<file path="src/rtl/da_rr_scheduler_pkg.sv">
// Shared definitions for the round-robin distributed-arithmetic scheduler:
// FSM state encoding and a constant-friendly ceiling log2.
package da_rr_scheduler_pkg;

  typedef enum logic [1:0] {
    ST_IDLE  = 2'd0,
    ST_LOAD  = 2'd1,
    ST_SHIFT = 2'd2,
    ST_DONE  = 2'd3
  } state_t;

  // Never returns less than 1 so that a 1-wide index still exists when value <= 2.
  function automatic int clog2(input int value);
    int r;
    r = 1;
    for (int i = 1; i < 32; i++) begin
      if ((1 << i) < value) r = i + 1;
    end
    return r;
  endfunction

endpackage

</file>
<file path="src/rtl/da_rr_scheduler_rr_arbiter.sv">
// Combinational round-robin arbiter: grants the first requester found when
// scanning upward from rr_ptr+1, wrapping modulo N.
module rr_arbiter
  import da_rr_scheduler_pkg::*;
#(
  parameter int N = 4
)
(
  input  logic [N-1:0]          req,
  input  logic [clog2(N)-1:0]   rr_ptr,
  output logic [N-1:0]          grant,
  output logic [clog2(N)-1:0]   grant_idx,
  output logic                  any_req
);

  localparam int IW = clog2(N);

  int             pos;
  logic [IW-1:0]  idx;
  logic           found;

  always_comb begin
    grant     = '0;
    grant_idx = '0;
    any_req   = |req;
    found     = 1'b0;
    pos       = 0;
    idx       = '0;
    // i = N wraps back to rr_ptr itself, so the last winner is checked last.
    for (int i = 1; i <= N; i++) begin
      pos = int'(rr_ptr) + i;
      if (pos >= N) pos = pos - N;
      idx = IW'(pos);
      if (!found && req[idx]) begin
        found      = 1'b1;
        grant[idx] = 1'b1;
        grant_idx  = idx;
      end
    end
  end

endmodule

</file>
<file path="src/rtl/da_rr_scheduler.sv">
// Shares one bit-serial DA datapath and its external LUT among N channels,
// serving them round-robin and emitting one tagged sum-of-products per job.
//
// state    | meaning
// ---------+-----------------------------------------------------------
// ST_IDLE  | waiting; on any req capture winner's taps, update rr_ptr
// ST_LOAD  | ack pulse to the captured channel, arm the bit counter
// ST_SHIFT | B shift-accumulate steps through the shared LUT
// ST_DONE  | publish y / y_chan with a one-cycle y_valid
module da_rr_scheduler
  import da_rr_scheduler_pkg::*;
#(
  parameter int N = 4,
  parameter int L = 3,
  parameter int B = 3,
  parameter int T = 3
)
(
  input  logic                  clk,
  input  logic                  reset,
  input  logic [N-1:0]          req,
  input  logic [N*L*B-1:0]      x_in,
  output logic [N-1:0]          ack,
  output logic [L-1:0]          table_in,
  input  logic [T-1:0]          table_out,
  output logic [B+T-1:0]        y,
  output logic                  y_valid,
  output logic [clog2(N)-1:0]   y_chan,
  output logic                  busy
);

  localparam int W  = B + T;
  localparam int IW = clog2(N);
  localparam int CW = clog2(B);

  state_t         state;
  logic [IW-1:0]  rr_ptr;
  logic [IW-1:0]  sel;
  logic [IW-1:0]  grant_idx;
  logic [N-1:0]   grant;
  logic           any_req;
  logic [B-1:0]   tap_q [L];
  logic [B-1:0]   tap_d [L];
  logic [W-1:0]   p;
  logic [CW-1:0]  cnt;

  rr_arbiter #(.N(N)) u_arb (
    .req       (req),
    .rr_ptr    (rr_ptr),
    .grant     (grant),
    .grant_idx (grant_idx),
    .any_req   (any_req)
  );

  always_comb begin
    for (int k = 0; k < L; k++) begin
      tap_d[k] = '0;
      for (int c = 0; c < N; c++) begin
        if (grant_idx == IW'(c)) tap_d[k] = x_in[(c*L + k)*B +: B];
      end
    end
  end

  always_comb begin
    for (int k = 0; k < L; k++) table_in[k] = tap_q[k][0];
  end

  always_ff @(posedge clk or posedge reset) begin
    if (reset) begin
      state   <= ST_IDLE;
      ack     <= '0;
      y       <= '0;
      y_valid <= 1'b0;
      y_chan  <= '0;
      busy    <= 1'b0;
      p       <= '0;
      cnt     <= '0;
      rr_ptr  <= IW'(N - 1);
      sel     <= '0;
      for (int k = 0; k < L; k++) tap_q[k] <= '0;
    end else begin
      ack     <= '0;
      y_valid <= 1'b0;
      case (state)
        ST_IDLE: begin
          if (any_req) begin
            for (int k = 0; k < L; k++) tap_q[k] <= tap_d[k];
            p      <= '0;
            sel    <= grant_idx;
            rr_ptr <= grant_idx;
            ack    <= grant;
            busy   <= 1'b1;
            state  <= ST_LOAD;
          end
        end
        ST_LOAD: begin
          cnt   <= CW'(B - 1);
          state <= ST_SHIFT;
        end
        ST_SHIFT: begin
          // LSB-first bits: each step halves the partial sum and adds the
          // new LUT term at the MSB weight.
          p <= (p >> 1) + (W'(table_out) << (B - 1));
          for (int k = 0; k < L; k++) tap_q[k] <= tap_q[k] >> 1;
          if (cnt == '0) state <= ST_DONE;
          else           cnt   <= cnt - 1'b1;
        end
        ST_DONE: begin
          y       <= p;
          y_chan  <= sel;
          y_valid <= 1'b1;
          busy    <= 1'b0;
          state   <= ST_IDLE;
        end
        default: state <= ST_IDLE;
      endcase
    end
  end

endmodule
</file>
<file path="config.mk">
export PLATFORM = asap7
export DESIGN_NAME = da_rr_scheduler
export DESIGN_NICKNAME = d
export VERILOG_FILES = /design/src/rtl/da_rr_scheduler_pkg.sv /design/src/rtl/da_rr_scheduler_rr_arbiter.sv /design/src/rtl/da_rr_scheduler.sv
export SDC_FILE = /design/constraint.sdc
export NUM_CORES = 1
export LEC_CHECK = 0
export BUFFER_PORTS_ARGS = -buffer_cell BUFx3_ASAP7_75t_R
export CAP_MARGIN = 25
export CORE_ASPECT_RATIO = 1.75
export CORE_UTILIZATION = 40
export CORNER = WC
export CTS_CLUSTER_DIAMETER = 20
export DETAILED_ROUTE_END_ITERATION = 8
export SYNTH_ARGS = -nofsm -noshare
export SYNTH_HDL_FRONTEND = slang
export SYNTH_SLANG_ARGS = --single-unit
</file>
<file path="constraint.sdc">
# times in ps, capacitances in fF
create_clock -name clk -period 1410 [get_ports clk]
set_input_delay 282 -clock clk [delete_from_list [all_inputs] [get_ports clk]]
set_output_delay 282 -clock clk [all_outputs]
set_load 10 [all_outputs]
</file>
# ---- After elaboration in Yosys (flattened, before gate mapping)
# Cells that the tools add are included.
dict set report totals {
  register_bits 157
  input_bits 45
  output_inout_bits 47
}
dict set report classes {
  addsub 10
  magnitude_cmp 12
  n_eq_ne 9
  mux 57
  bitwise 3
  reduce_logical 22
}
# cell count
set ops {}
lappend ops {{2-to-1 mux 32 bit} 9}
lappend ops {{greater-or-equal comparator 32 x 1 -> 1 bit, second input constant} 4}
lappend ops {{greater-or-equal comparator 32 x 4 -> 1 bit, second input constant} 4}
lappend ops {{less-than comparator 32 x 3 -> 1 bit, second input constant} 4}
lappend ops {{subtractor 32 x 4 -> 32 bit, second input constant} 4}
lappend ops {{adder 32 x 3 -> 32 bit, second input constant} 2}
lappend ops {{== test 32 x 2 -> 1 bit, second input constant} 2}
lappend ops {{logical NOT 32 bit} 2}
lappend ops {{one-hot mux 32 bit (2 select lines)} 1}
lappend ops {{2-to-1 mux 3 bit} 12}
lappend ops {{adder 32 x 2 -> 32 bit, second input constant} 1}
lappend ops {{adder 32 x 4 -> 32 bit, second input constant} 1}
lappend ops {{== test 32 x 1 -> 1 bit, second input constant} 1}
lappend ops {{subtractor 32 x 1 -> 32 bit, second input constant} 1}
lappend ops {{2-to-1 mux 4 bit} 6}
lappend ops {{one-hot mux 9 bit (2 select lines)} 1}
lappend ops {{2-to-1 mux 1 bit} 13}
lappend ops {{OR 4 bit} 3}
lappend ops {{one-hot mux 6 bit (2 select lines)} 1}
lappend ops {{AND reduction 2 bit} 5}
lappend ops {{2-to-1 mux 9 bit} 1}
lappend ops {{binary-select mux 1 bit (select 2 bit)} 4}
lappend ops {{demux 1 bit (select 2 bit)} 4}
lappend ops {{one-hot mux 2 bit (4 select lines)} 1}
lappend ops {{12 further kinds} 26}

# ---- Longest topological paths before layout
# Gate-level depths: netlist of run 1.
dict set report logic_depth {
  ltp_word 22
  depth_mapped 19
  ltp_nobuf 14
}

# ---- Cells and area by module
# A second synthesis of run 1 with hierarchy kept.
dict set report unflattened {
  cells_unflattened 1667
  hier_area_um2 209.631
}
# module n_inst cells_per_inst area_each_um2 seq_area_each_um2
set by_module_without_submodules {}
lappend by_module_without_submodules {rr_arbiter 1 977 109.992 0.000}
lappend by_module_without_submodules {da_rr_scheduler 1 690 99.640 48.143}

# ---- Worst setup path before layout of run 1
# No wires, ideal clock.
dict set report synth_timing {
  path_kind {reg-to-reg}
  from {register rr_ptr[10]}
  to {register tap_q (netlist bit table_in[0])}
  arrival_time_ps 1021.1
  required_ps 1374.6
  setup_slack_ps 353.6
  stages_incl_launch_ff 20
  path_buffers 5
  path_cell_list {DFFASRHQNx1 > BUFx6f > OR4x1 > BUFx3 > OR4x1 > BUFx3 > NOR3x1 > AO21x1 > AND5x1 > AO21x1 > BUFx2 > NOR3x1 > XNOR2x2 > OA211x2 > AND5x1 > AND5x1 > AND4x2 > BUFx6f > AND5x1 > AO221x2}
}
dict set report synth_via {
  elab_chain_len 22
  elab_cells_between_ends 47
  classes_between {add/sub (8); order compare (4); eq/ne (3); mux (25); reduce/logical (7)}
}
# element line
set synth_rtl {}
lappend synth_rtl {{from (decl)} da_rr_scheduler.sv:37} ;# logic [IW-1:0] rr_ptr;
lappend synth_rtl {{from (signal assigned)} da_rr_scheduler.sv:78} ;# rr_ptr <= IW'(N - 1);
lappend synth_rtl {{from (signal assigned)} da_rr_scheduler.sv:90} ;# rr_ptr <= grant_idx;
lappend synth_rtl {{adder 32 x 2 -> 32 bit} da_rr_scheduler_rr_arbiter.sv:31} ;# pos = int'(rr_ptr) + i;
lappend synth_rtl {{greater-or-equal comparator 32 x 4 -> 1 bit} da_rr_scheduler_rr_arbiter.sv:32} ;# if (pos >= N) pos = pos - N;
lappend synth_rtl {{2-to-1 mux 32 bit} da_rr_scheduler_rr_arbiter.sv:32}
lappend synth_rtl {{binary-select mux 1 bit (select 2 bit)} da_rr_scheduler_rr_arbiter.sv:34} ;# if (!found && req[idx]) begin
lappend synth_rtl {{2-to-1 mux 1 bit (implied by the code)} da_rr_scheduler_rr_arbiter.sv:34}
lappend synth_rtl {{2-to-1 mux 1 bit} da_rr_scheduler_rr_arbiter.sv:34}
lappend synth_rtl {{logical NOT 1 bit} da_rr_scheduler_rr_arbiter.sv:34}
lappend synth_rtl {{logical AND 1 bit} da_rr_scheduler_rr_arbiter.sv:34}
lappend synth_rtl {{[4 not listed]} --}
lappend synth_rtl {{logical NOT 1 bit} da_rr_scheduler_rr_arbiter.sv:34}
lappend synth_rtl {{logical AND 1 bit} da_rr_scheduler_rr_arbiter.sv:34}
lappend synth_rtl {{2-to-1 mux 32 bit (*)} da_rr_scheduler_rr_arbiter.sv:34}
lappend synth_rtl {{logical NOT 32 bit} da_rr_scheduler.sv:59} ;# if (grant_idx == IW'(c)) tap_d[k] = x_in[(c*L + k)*B +: B];
lappend synth_rtl {{2-to-1 mux 3 bit (3 in series)} da_rr_scheduler.sv:59}
lappend synth_rtl {{2-to-1 mux 3 bit (*)} da_rr_scheduler.sv:59}
lappend synth_rtl {{2-to-1 mux 9 bit (*)} da_rr_scheduler.sv:86} ;# if (any_req) begin
lappend synth_rtl {{one-hot mux 9 bit (2 select lines) (*)} da_rr_scheduler.sv:84} ;# case (state)
lappend synth_rtl {{to (decl)} da_rr_scheduler.sv:42} ;# logic [B-1:0] tap_q [L];
# Every way passes the cells marked *; elsewhere a longest branch is shown, timed or not. The select of a mux whose other input is x is not followed.
# A chain may end at the register's enable or synchronous reset.

# ---- Worst setup path after layout of run 1
dict set report layout_timing {
  from {register rr_ptr[10]}
  to {register tap_q (netlist bit table_in[1])}
}
# The elaborated chain is that of the path after synthesis.

==> flow_summary_export.csv, run 1 <==
group,metric,value,unit
outcome,status,"finished clean",
sta,finalClockSkew,13.5,ps
routing,avgRoutedWirePerCell,3.35,um
routing,ant_nets,0,
yosys,yosysSeqAreaShare,23.6,%
sta,layout_min_cycle_time,1298,ps
yosys,synth_cells,1685,
sta,setup_slack,112,ps
clock_tree,post-cts-setup-buffer-count,0,
setup_path,slowest_delay,150,ps
routing,drc_errors,0,
finish,final_cells,2064,
die,io_pins,92,
die,core-area,505,sq um
yosys,synth_top_area_cell,"DFFASRHQNx1",
yosys,async_flop_share,100,%
setup_path,slowest_stage,"DFFASRHQNx1",
setup_path,crit_fanout,16,
setup_path,cp.arrival,1378,ps
finish,syn_to_final_growth,10.4,%
clock_tree,clk_pin_slew,20,ps
sta,finalSetupViolations,0,
placement,pre_cts_slack,149,ps
hold_path,hold_path.class,"flop to flop",
finish,multi_input_area,140,sq um
sta,fin_setup_tns,0,ps
die,die_area,607,sq um
placement,port_buffers,91,
finish,drive_above_1_share,33.2,%
yosys,synth_area_leaders,"DFFASRHQNx1, XNOR2x2, AO21x1",
die,dieWidth,19.1,um
routing,dr.first_iter.drc_count,452,
sta,worst_pin_slew,297,ps
sta,min_period_over_period,92.0,%
setup_path,cpMostUsedCell,"OR4x1",
placement,dp.cells,2032,
clock_tree,cts_tree,"built",
setup_path,cp-start-kind,"flop",
clock_tree,cts_buffer_depth,2,
setup_path,required,1490,ps
finish,antenna_cells,0,
die,start_util,40.3,%
yosys,synth-main-ff-cell,"DFFASRHQNx1",
sta,slew_headroom,7.06,%
die,die_y,31.9,um
clock_tree,clock_sinks,127,
clock_tree,cts_buffers,17,
yosys,syn_avg_cell_area,0.121,sq um
finish,nNetsFinal,1878,
yosys,synth.cell_area,204,sq um
sta,grt_setup_unrepaired,"no",
yosys,synth_cell_types,44,
finish,final_core_util,44.5,%
yosys,ys_ff_latch,127,
finish,nFillCells,2675,
setup_path,reg2reg_slack,112,ps
pwr,power_density,4390,nW/um^2
grt,grt_pass1_wl,9.70,mm
grt,grt_remaining_overflow,0,
routing,viasPerCell,8.54,
yosys,synth.top_cell.area_share,23.6,%
routing,via_count,17600,
sta,timing.hold.ws,86.5,ps
setup_path,crit_chain,"OR4x1, OR4x1, OR3x1, XOR2x2, OR4x1, OR4x1, BUFx2, NAND3x1, AO21x1, AO32x1, AND5x1, AND5x1, AND4x2, AND5x1, AO221x2",
die,rows,110,
routing,drt_first_pass_iters,4,
grt,grt_use_total,13.5,%
sta,finalHoldViolations,0,
routing,totalWireLength,6.91,mm
pwr,total_power,0.988,mW
grt,grt_pass1_vias,15500,
setup_path,cp-end-kind,"flop",
clock_tree,clk_latency,120,ps
placement,place_area,217,sq um
pwr,p_leak,2280,nW
clock_tree,htree_levels,4,
placement,place.gp.congestion,0.674,
placement,hpwl,5.56,mm
pwr,ir_drop,1440,uV
sta,drv_slew,0,
clock_tree,cts-root-buf,"BUFx8",
yosys,yosys_warnings,1,
sta,fmaxAchievable,771,MHz
grt,grt_max_degree,68,
finish,regArea,48.1,sq um
finish,fin_area,225,sq um
clock_tree,cts.repair.resized,0,
run,maxCapViolCount,0,
setup_path,worstSetupPathType,"flop to flop",
clock_tree,cts_hold_buf,0,
[critical path, delay by kind of cell, from the launching register on]
kind,cells,cell delay (ps)
AND/OR/NAND/NOR,10,830
XOR/XNOR,1,52
buffers and inverters,1,87
flip-flops,1,150
AO/OA/AOI/OAI,3,126
[power breakdown]
| part | switching [mW] | internal [mW] |
|---|---|---|
| Sequential | 0.0368 | 0.127 |
| Clock | 0.0458 | 0.0758 |
| Combinational | 0.418 | 0.281 |
| Total | 0.501 | 0.485 |
[Yosys cell counts, types with 61 or more instances]
cell         count
AO21x1         137
INVx1          132
DFFASRHQNx1    127
NAND2x1        127
BUFx2          123
OA21x2         111
AND2x2         104
XNOR2x2         84
NOR2x1          72
AND3x1          65
OR3x1           64
OAI21x1         62
OR2x2           61
[path summary, 6_finish.rpt]
check                            from     endpoint  cells after the start
min in group asynchronous       reset         y[0]                      2
hold reg to reg                  busy         busy                      1
setup / recovery           rr_ptr[10]  table_in[1]                     15
setup reg to reg           rr_ptr[10]  table_in[1]                     15
max in group asynchronous       reset    rr_ptr[1]                      3
hold / removal                   busy         busy                      1
[kinds of logic (layout without fill, tap and decap cells)]
family,count (synthesis),in the layout,share of synthesized area (%)
AND/OR/NAND/NOR,688,688,32.3
AO/OA/AOI/OAI,491,491,27.4
buffers and inverters,266,299,7.82
flip-flops,127,127,23.6
XOR/XNOR,110,110,8.66
adder cells (fa/ha/maj),2,2,0.200
other,1,127,0.0215
[placed cells by master, fill, tap and decap left out, types with 4 or more instances in the layout]
cell type / instances
AND2x2: 104
AND3x1: 65
AND4x1: 58
AND5x1: 33
AO21x1: 137
AO221x1: 10
AO221x2: 4
AO222x2: 4
AO22x1: 12
AO32x1: 29
AOI211x1: 6
AOI21x1: 41
AOI221x1: 7
AOI22x1: 11
BUFx16f: 16
BUFx2: 37
BUFx3: 95
DFFASRHQNx1: 127
INVx1: 131
INVx4: 4
NAND2x1: 127
NAND3x1: 10
NOR2x1: 72
NOR3x1: 24
OA211x2: 27
OA21x2: 111
OA222x2: 5
OA31x2: 8
OAI21x1: 62
OAI22x1: 9
OR2x2: 61
OR3x1: 64
OR4x1: 56
OR5x1: 12
TIEHIx1: 127
XNOR2x2: 84
XOR2x2: 26
[registers in the layout, indices dropped and copies added (netlist names)]
signal,flops
state,2
busy,1
sel,2
table_in,3
y_chan,32
tap_q,6
rr_ptr,32
cnt,32
ack,4
y_valid,1
y,6
p,6
[per-layer routing]
metal	wire (um)	GRT usage [%]
M7	34	0.562
M6	4	0.0311
M5	760	9.83
M4	489	1.91
M3	3670	30.6
M2	1950	23.1
[cell type report]
type	count	area share (%)
clock buffer	21	2.70
clock inverter	11	0.882
inverter	132	2.59
multi-input combinational	1291	62.1
sequential	127	21.4
tap	220	2.85
tie	127	2.47
timing repair buffer	135	5.05
Power figures use the tool's default switching activity.
==> run 2: changes to the inputs <==
--- a/config.mk
+++ b/config.mk
@@ -5,6 +5,7 @@
 export SDC_FILE = /design/constraint.sdc
 export NUM_CORES = 1
 export LEC_CHECK = 0
+export ABC_AREA = 1
 export BUFFER_PORTS_ARGS = -buffer_cell BUFx3_ASAP7_75t_R
 export CAP_MARGIN = 25
 export CORE_ASPECT_RATIO = 1.75
==> run 2 against run 1 <==
  * Global-route usage is 0.15 points higher
  * Sequential power is 4% lower
  * Clock-buffer cell count is 3 lower
  * Fmax is 3.0% lower
  * Worst hold slack worse by 4.0 ps
  * Wire length is 25% higher
  * Combinational power is 35% higher
  * Sequential cell count stayed put
  * Clock power hardly changed
  * Highest routed layer unchanged
==> flow_summary_export.csv, run 2 <==
group,metric,value,unit
outcome,status,"finished clean",
yosys,yosysMostFrequentCell,"NAND2x1",
placement,place_area,273,sq um
clock_tree,clk_pin_slew,20,ps
sta,finalSetupViolations,0,
setup_path,worstSetupPathType,"flop to flop",
sta,finalHoldViolations,0,
placement,port_buffers,91,
finish,nNetsFinal,2527,
setup_path,crit_start,"rr_ptr[1]",
sta,worst_pin_slew,241,ps
yosys,ys_ff_latch,127,
finish,layout_commonest_cell,"NAND2x1",
clock_tree,post-cts-setup-buffer-count,0,
sta,fmaxAchievable,748,MHz
routing,dr.first_iter.drc_count,301,
yosys,synth.cell_area,257,sq um
routing,viasPerCell,7.35,
routing,drt_first_pass_iters,5,
setup_path,required,1489,ps
setup_path,cp-start-kind,"flop",
placement,place.gp.congestion,0.705,
sta,min_period_over_period,94.8,%
finish,drive_above_1_share,19.2,%
routing,m4_length,498,um
clock_tree,clock_sinks,127,
routing,ant_nets,0,
grt,grt_use_total,13.7,%
grt,grt_pass1_wl,12.0,mm
sta,grt_setup_unrepaired,"no",
die,core-area,635,sq um
routing,avgRoutedWirePerCell,3.16,um
clock_tree,cts_buffer_depth,2,
finish,top_regs,"cnt (32), rr_ptr (32), y_chan (32)",
finish,nFillCells,3279,
run,maxCapViolCount,0,
yosys,synth-main-ff-cell,"DFFASRHQNx1",
routing,wl_m2,2.32,mm
routing,totalWireLength,8.66,mm
finish,antenna_cells,0,
grt,grt_remaining_overflow,0,
clock_tree,cts_buffers,17,
pwr,power_density,4360,nW/um^2
die,start_util,40.5,%
die,rows,123,
clock_tree,cts_tree,"built",
routing,route.m3.wl,4.75,mm
placement,dp.cells,2707,
yosys,yosysSeqAreaShare,18.7,%
die,io_pins,92,
finish,multi_input_area,186,sq um
hold_path,hold_path.class,"flop to flop",
routing,drc_errors,0,
pwr,ir_drop,1220,uV
sta,finalClockSkew,18.2,ps
clock_tree,cts.repair.resized,0,
clock_tree,htree_levels,4,
hold_path,hold_start,"cnt[31]",
yosys,synth_top_area_cell,"DFFASRHQNx1",
setup_path,cp.arrival,1417,ps
yosys,synth_cells,2287,
pwr,p_leak,2810,nW
yosys,synth.top_cell.area_share,18.7,%
die,die_area,751,sq um
die,dieWidth,21.2,um
sta,fin_setup_tns,0,ps
sta,layout_min_cycle_time,1337,ps
sta,drv_slew,0,
clock_tree,cts_hold_buf,0,
finish,regArea,48.1,sq um
setup_path,slowest_delay,152,ps
yosys,synth_cell_types,41,
yosys,yosys_warnings,1,
yosys,async_flop_share,100,%
grt,grt_pass1_vias,18800,
finish,syn_to_final_growth,9.48,%
grt,grt_max_degree,81,
finish,most-common-layout-cells,"NAND2x1, NOR2x1, INVx1",
setup_path,cpMostUsedCell,"NAND2x1",
die,die_y,35.5,um
setup_path,crit_fanout,16,
setup_path,cp-end-kind,"flop",
routing,via_count,20100,
placement,hpwl,7.48,mm
sta,slew_headroom,24.6,%
finish,final_core_util,44.3,%
setup_path,reg2reg_from,"rr_ptr[1]",
yosys,syn_avg_cell_area,0.112,sq um
yosys,synth_area_leaders,"DFFASRHQNx1, NAND2x1, NOR2x1",
finish,fin_area,281,sq um
yosys,synthTopCellsByCount,"NAND2x1, NOR2x1, INVx1",
clock_tree,cts-root-buf,"BUFx8",
setup_path,slowest_stage,"DFFASRHQNx1",
finish,final_cells,2739,
clock_tree,clk_latency,124,ps
-- run 2: cell types whose count changed after synthesis, moves of 89 or more --
cell / delta
NAND2x1: +317
OA21x2: -95
INVx1: +194
XOR2x2: +89
NOR2x1: +291
OAI21x1: +105
-- run 2: logic make-up after synthesis --
family	count (synthesis)	synth area share, %
AND/OR/NAND/NOR	1158	44.4
AO/OA/AOI/OAI	448	19.7
buffers and inverters	423	9.00
XOR/XNOR	128	7.99
flip-flops	127	18.7
adder cells (fa/ha/maj)	2	0.159
other	1	0.0170
-- run 2: worst paths after layout --
kind | cells past startpoint | slack (ps) | to
worst max-delay path | 27 | 73 | tap_q[7]
worst min-delay path | 1 | 82 | cnt[31]
worst max register to register | 27 | 73 | tap_q[7]
worst min register to register | 1 | 82 | cnt[31]
max in group asynchronous | 3 | 984 | p[4]
min in group asynchronous | 2 | 212 | table_in[2]
-- run 2: power breakdown --
part	total (mW)	switching, mW	internal (mW)
clock network	0.122	0.0504	0.0716
logic	0.944	0.620	0.322
registers	0.159	0.0420	0.117
total	1.23	0.712	0.510
-- run 2: cell type report --
| class | count | area share (%) |
|---|---|---|
| Inverter | 335 | 5.31 |
| Multi-Input combinational cell | 1736 | 66.0 |
| Clock buffer | 18 | 1.95 |
| Tap cell | 246 | 2.55 |
| Timing Repair Buffer | 136 | 4.09 |
| Sequential cell | 127 | 17.1 |
| Clock inverter | 14 | 1.02 |
| Tie cell | 127 | 1.98 |
-- run 2: routing by layer --
metal / vias up / global-route usage [%] / share of wire [%]
M7: - / 1.31 / 1.1
M6: 16 / 0.338 / 0.25
M5: 16 / 9.93 / 11
M4: 309 / 2.02 / 5.7
M3: 1176 / 32.0 / 55
M2: 11200 / 21.3 / 27
M1: 7439 / - / -
-- run 2: worst max-delay path: cells and delay by family (launching register included) --
kind | cells | cell delay, ps
AOI/OAI and AO/OA | 5 | 182
buffers and inverters | 5 | 342
DFF | 1 | 152
and+or+nand+nor | 17 | 602
-- run 2: stage by stage --
step | worst slack (ps) | hold slack (ps) | power, mW
floorplan | 353 | 79.0 | 0.935
global placement | 116 | 82.1 | 1.09
detailed placement | 98.3 | 82.4 | 1.09
CTS | 95.6 | 83.4 | 1.22
global route | 36.9 | 85.1 | 1.26
finish | 72.7 | 82.4 | 1.23
==> run 3: changes to the inputs <==
--- a/config.mk
+++ b/config.mk
@@ -8,11 +8,14 @@
 export ABC_AREA = 1
 export BUFFER_PORTS_ARGS = -buffer_cell BUFx3_ASAP7_75t_R
 export CAP_MARGIN = 25
+export CELL_PAD_IN_SITES_DETAIL_PLACEMENT = 2
+export CELL_PAD_IN_SITES_GLOBAL_PLACEMENT = 2
 export CORE_ASPECT_RATIO = 1.75
 export CORE_UTILIZATION = 40
 export CORNER = WC
 export CTS_CLUSTER_DIAMETER = 20
 export DETAILED_ROUTE_END_ITERATION = 8
+export PLACE_DENSITY_LB_ADDON = 0.1
 export SYNTH_ARGS = -nofsm -noshare
 export SYNTH_HDL_FRONTEND = slang
 export SYNTH_SLANG_ARGS = --single-unit
==> run 3 against run 2 <==
  * Die area unchanged
  * Wire length increased by 14%
  * Sequential share of layout area about the same
  * Cell area decreased by 0.19%
  * Clock power about the same
  * First-iteration DRC count increased by 0.66%
  * Fmax increased by 0.84%
  * Sequential power about the same
  * Global-route usage increased by 2.0 points
  * Register-to-register slack improved by 11 ps
  * Worst hold slack improved by 2.0 ps
  * Combinational power increased by 2%
==> flow_summary_export.csv, run 3 (synthesis results as in run 2) <==
group,metric,value,unit
outcome,status,"finished clean",
die,core-area,635,sq um
pwr,power_density,4420,nW/um^2
setup_path,required,1487,ps
die,die_area,751,sq um
clock_tree,cts-root-buf,"BUFx8",
routing,via_count,20600,
die,start_util,40.5,%
clock_tree,clock_sinks,127,
clock_tree,cts_tree,"built",
clock_tree,cts.repair.resized,0,
clock_tree,cts_buffers,17,
sta,layout_min_cycle_time,1326,ps
grt,grt_pass1_vias,19600,
sta,timing.hold.ws,84.4,ps
placement,hpwl,8.53,mm
sta,fmaxAchievable,754,MHz
clock_tree,post-cts-setup-buffer-count,0,
die,rows,123,
placement,port_buffers,91,
placement,place.gp.congestion,0.675,
finish,most-common-layout-cells,"NAND2x1, NOR2x1, INVx1",
grt,grt_max_degree,63,
clock_tree,clk_latency,124,ps
setup_path,cp.arrival,1403,ps
finish,syn_to_final_growth,9.28,%
setup_path,reg2reg_slack,84,ps
hold_path,hold_path.class,"flop to flop",
die,die_y,35.5,um
finish,drive_above_1_share,19.5,%
routing,avgRoutedWirePerCell,3.59,um
setup_path,crit_fanout,14,
pwr,ir_drop,1380,uV
clock_tree,cts_hold_buf,0,
routing,ant_nets,0,
pwr,p_leak,2830,nW
sta,fin_setup_tns,0,ps
sta,drv_slew,0,
routing,viasPerCell,7.49,
sta,slew_headroom,21.1,%
routing,drt_first_pass_iters,4,
routing,dr.first_iter.drc_count,303,
finish,nNetsFinal,2538,
grt,grt_remaining_overflow,0,
run,maxCapViolCount,0,
die,dieWidth,21.2,um
clock_tree,htree_levels,4,
die,io_pins,92,
grt,grt_pass1_wl,13.6,mm
sta,finalSetupViolations,0,
sta,grt_setup_unrepaired,"no",
routing,totalWireLength,9.86,mm
finish,layout_commonest_cell,"NAND2x1",
clock_tree,cts_buffer_depth,2,
finish,top_regs,"cnt (32), rr_ptr (32), y_chan (32)",
clock_tree,clk_pin_slew,21,ps
finish,antenna_cells,0,
finish,nFillCells,4409,
setup_path,worstSetupPathType,"flop to flop",
sta,finalClockSkew,16.3,ps
setup_path,cp-start-kind,"flop",
routing,drc_errors,0,
grt,grt_use_total,15.6,%
sta,finalHoldViolations,0,
sta,worst_pin_slew,252,ps
sta,min_period_over_period,94.1,%
setup_path,cp-end-kind,"flop",
==> run 3: worst max-delay path, stage by stage (launching register included) <==
cell and delay, ps:
DFFASRHQNx1 152, NAND2x2 74, INVx1 72, NOR2x1 60, NAND2x1 34, INVx2 35
NAND2x1 26, NAND2x1 61, NAND2x1 38, NOR2x1 37, AND2x2 40, NAND2x1 14
OAI21x1 112, BUFx3 94, NAND2x1 25, AOI21x1 37, INVx1 31, AOI21x1 22
NAND2x1 18, NOR2x1 21, NAND2x1 25, NOR2x2 62, BUFx6f 65, AND3x1 51
NOR3x1 25, OAI21x1 19
==> run 3: metrics by stage <==
stage	cell area, sq um	util [%]	std cells	setup WS [ps]	power, mW
CTS	281	44.2	2747	98.8	1.24
detailed placement	274	43.1	2718	124	1.11
global placement	274	43.1	2718	133	1.10
global route	281	44.2	2747	62.9	1.28
floorplan	262	-	2413	353	0.935
finish	281	44.2	2747	83.8	1.24
==> run 3: power by group <==
part | leakage, nW | internal, mW | total, mW | switching (mW)
Combinational | 2420 | 0.323 | 0.961 | 0.635
Sequential | 263 | 0.117 | 0.160 | 0.0427
Clock | 150 | 0.0785 | 0.120 | 0.0412
==> run 3: cell type report <==
cell class | count | area, sq um | share of cell area, %
tie cells | 127 | 5.55 | 1.98
flip-flops and latches | 127 | 48.1 | 17.2
clock inverters | 6 | 0.569 | 0.203
clock buffers | 23 | 6.47 | 2.31
repair buffers | 147 | 12.3 | 4.37
multi-input cells | 1736 | 186 | 66.1
well taps | 246 | 7.17 | 2.56
inverters | 335 | 14.9 | 5.32
==> run 3: worst paths after layout <==
path | from | endpoint | depth (start not counted)
worst max-delay path | rr_ptr[0] | tap_q[8] | 25
worst min-delay path | cnt[31] | cnt[31] | 1
worst max register to register | rr_ptr[0] | tap_q[8] | 25
worst min register to register | cnt[31] | cnt[31] | 1
max in group asynchronous | reset | y_valid | 3
min in group asynchronous | reset | tap_q[4] | 2
==> run 3: per-layer routing <==
layer	GRT usage, %	vias up	wire (um)
M5	9.58	4	927
M3	37.5	895	5540
M4	2.09	255	413
M1	-	7458	-
M6	0	4	0
M2	26.2	12000	2980
M7	0	-	0
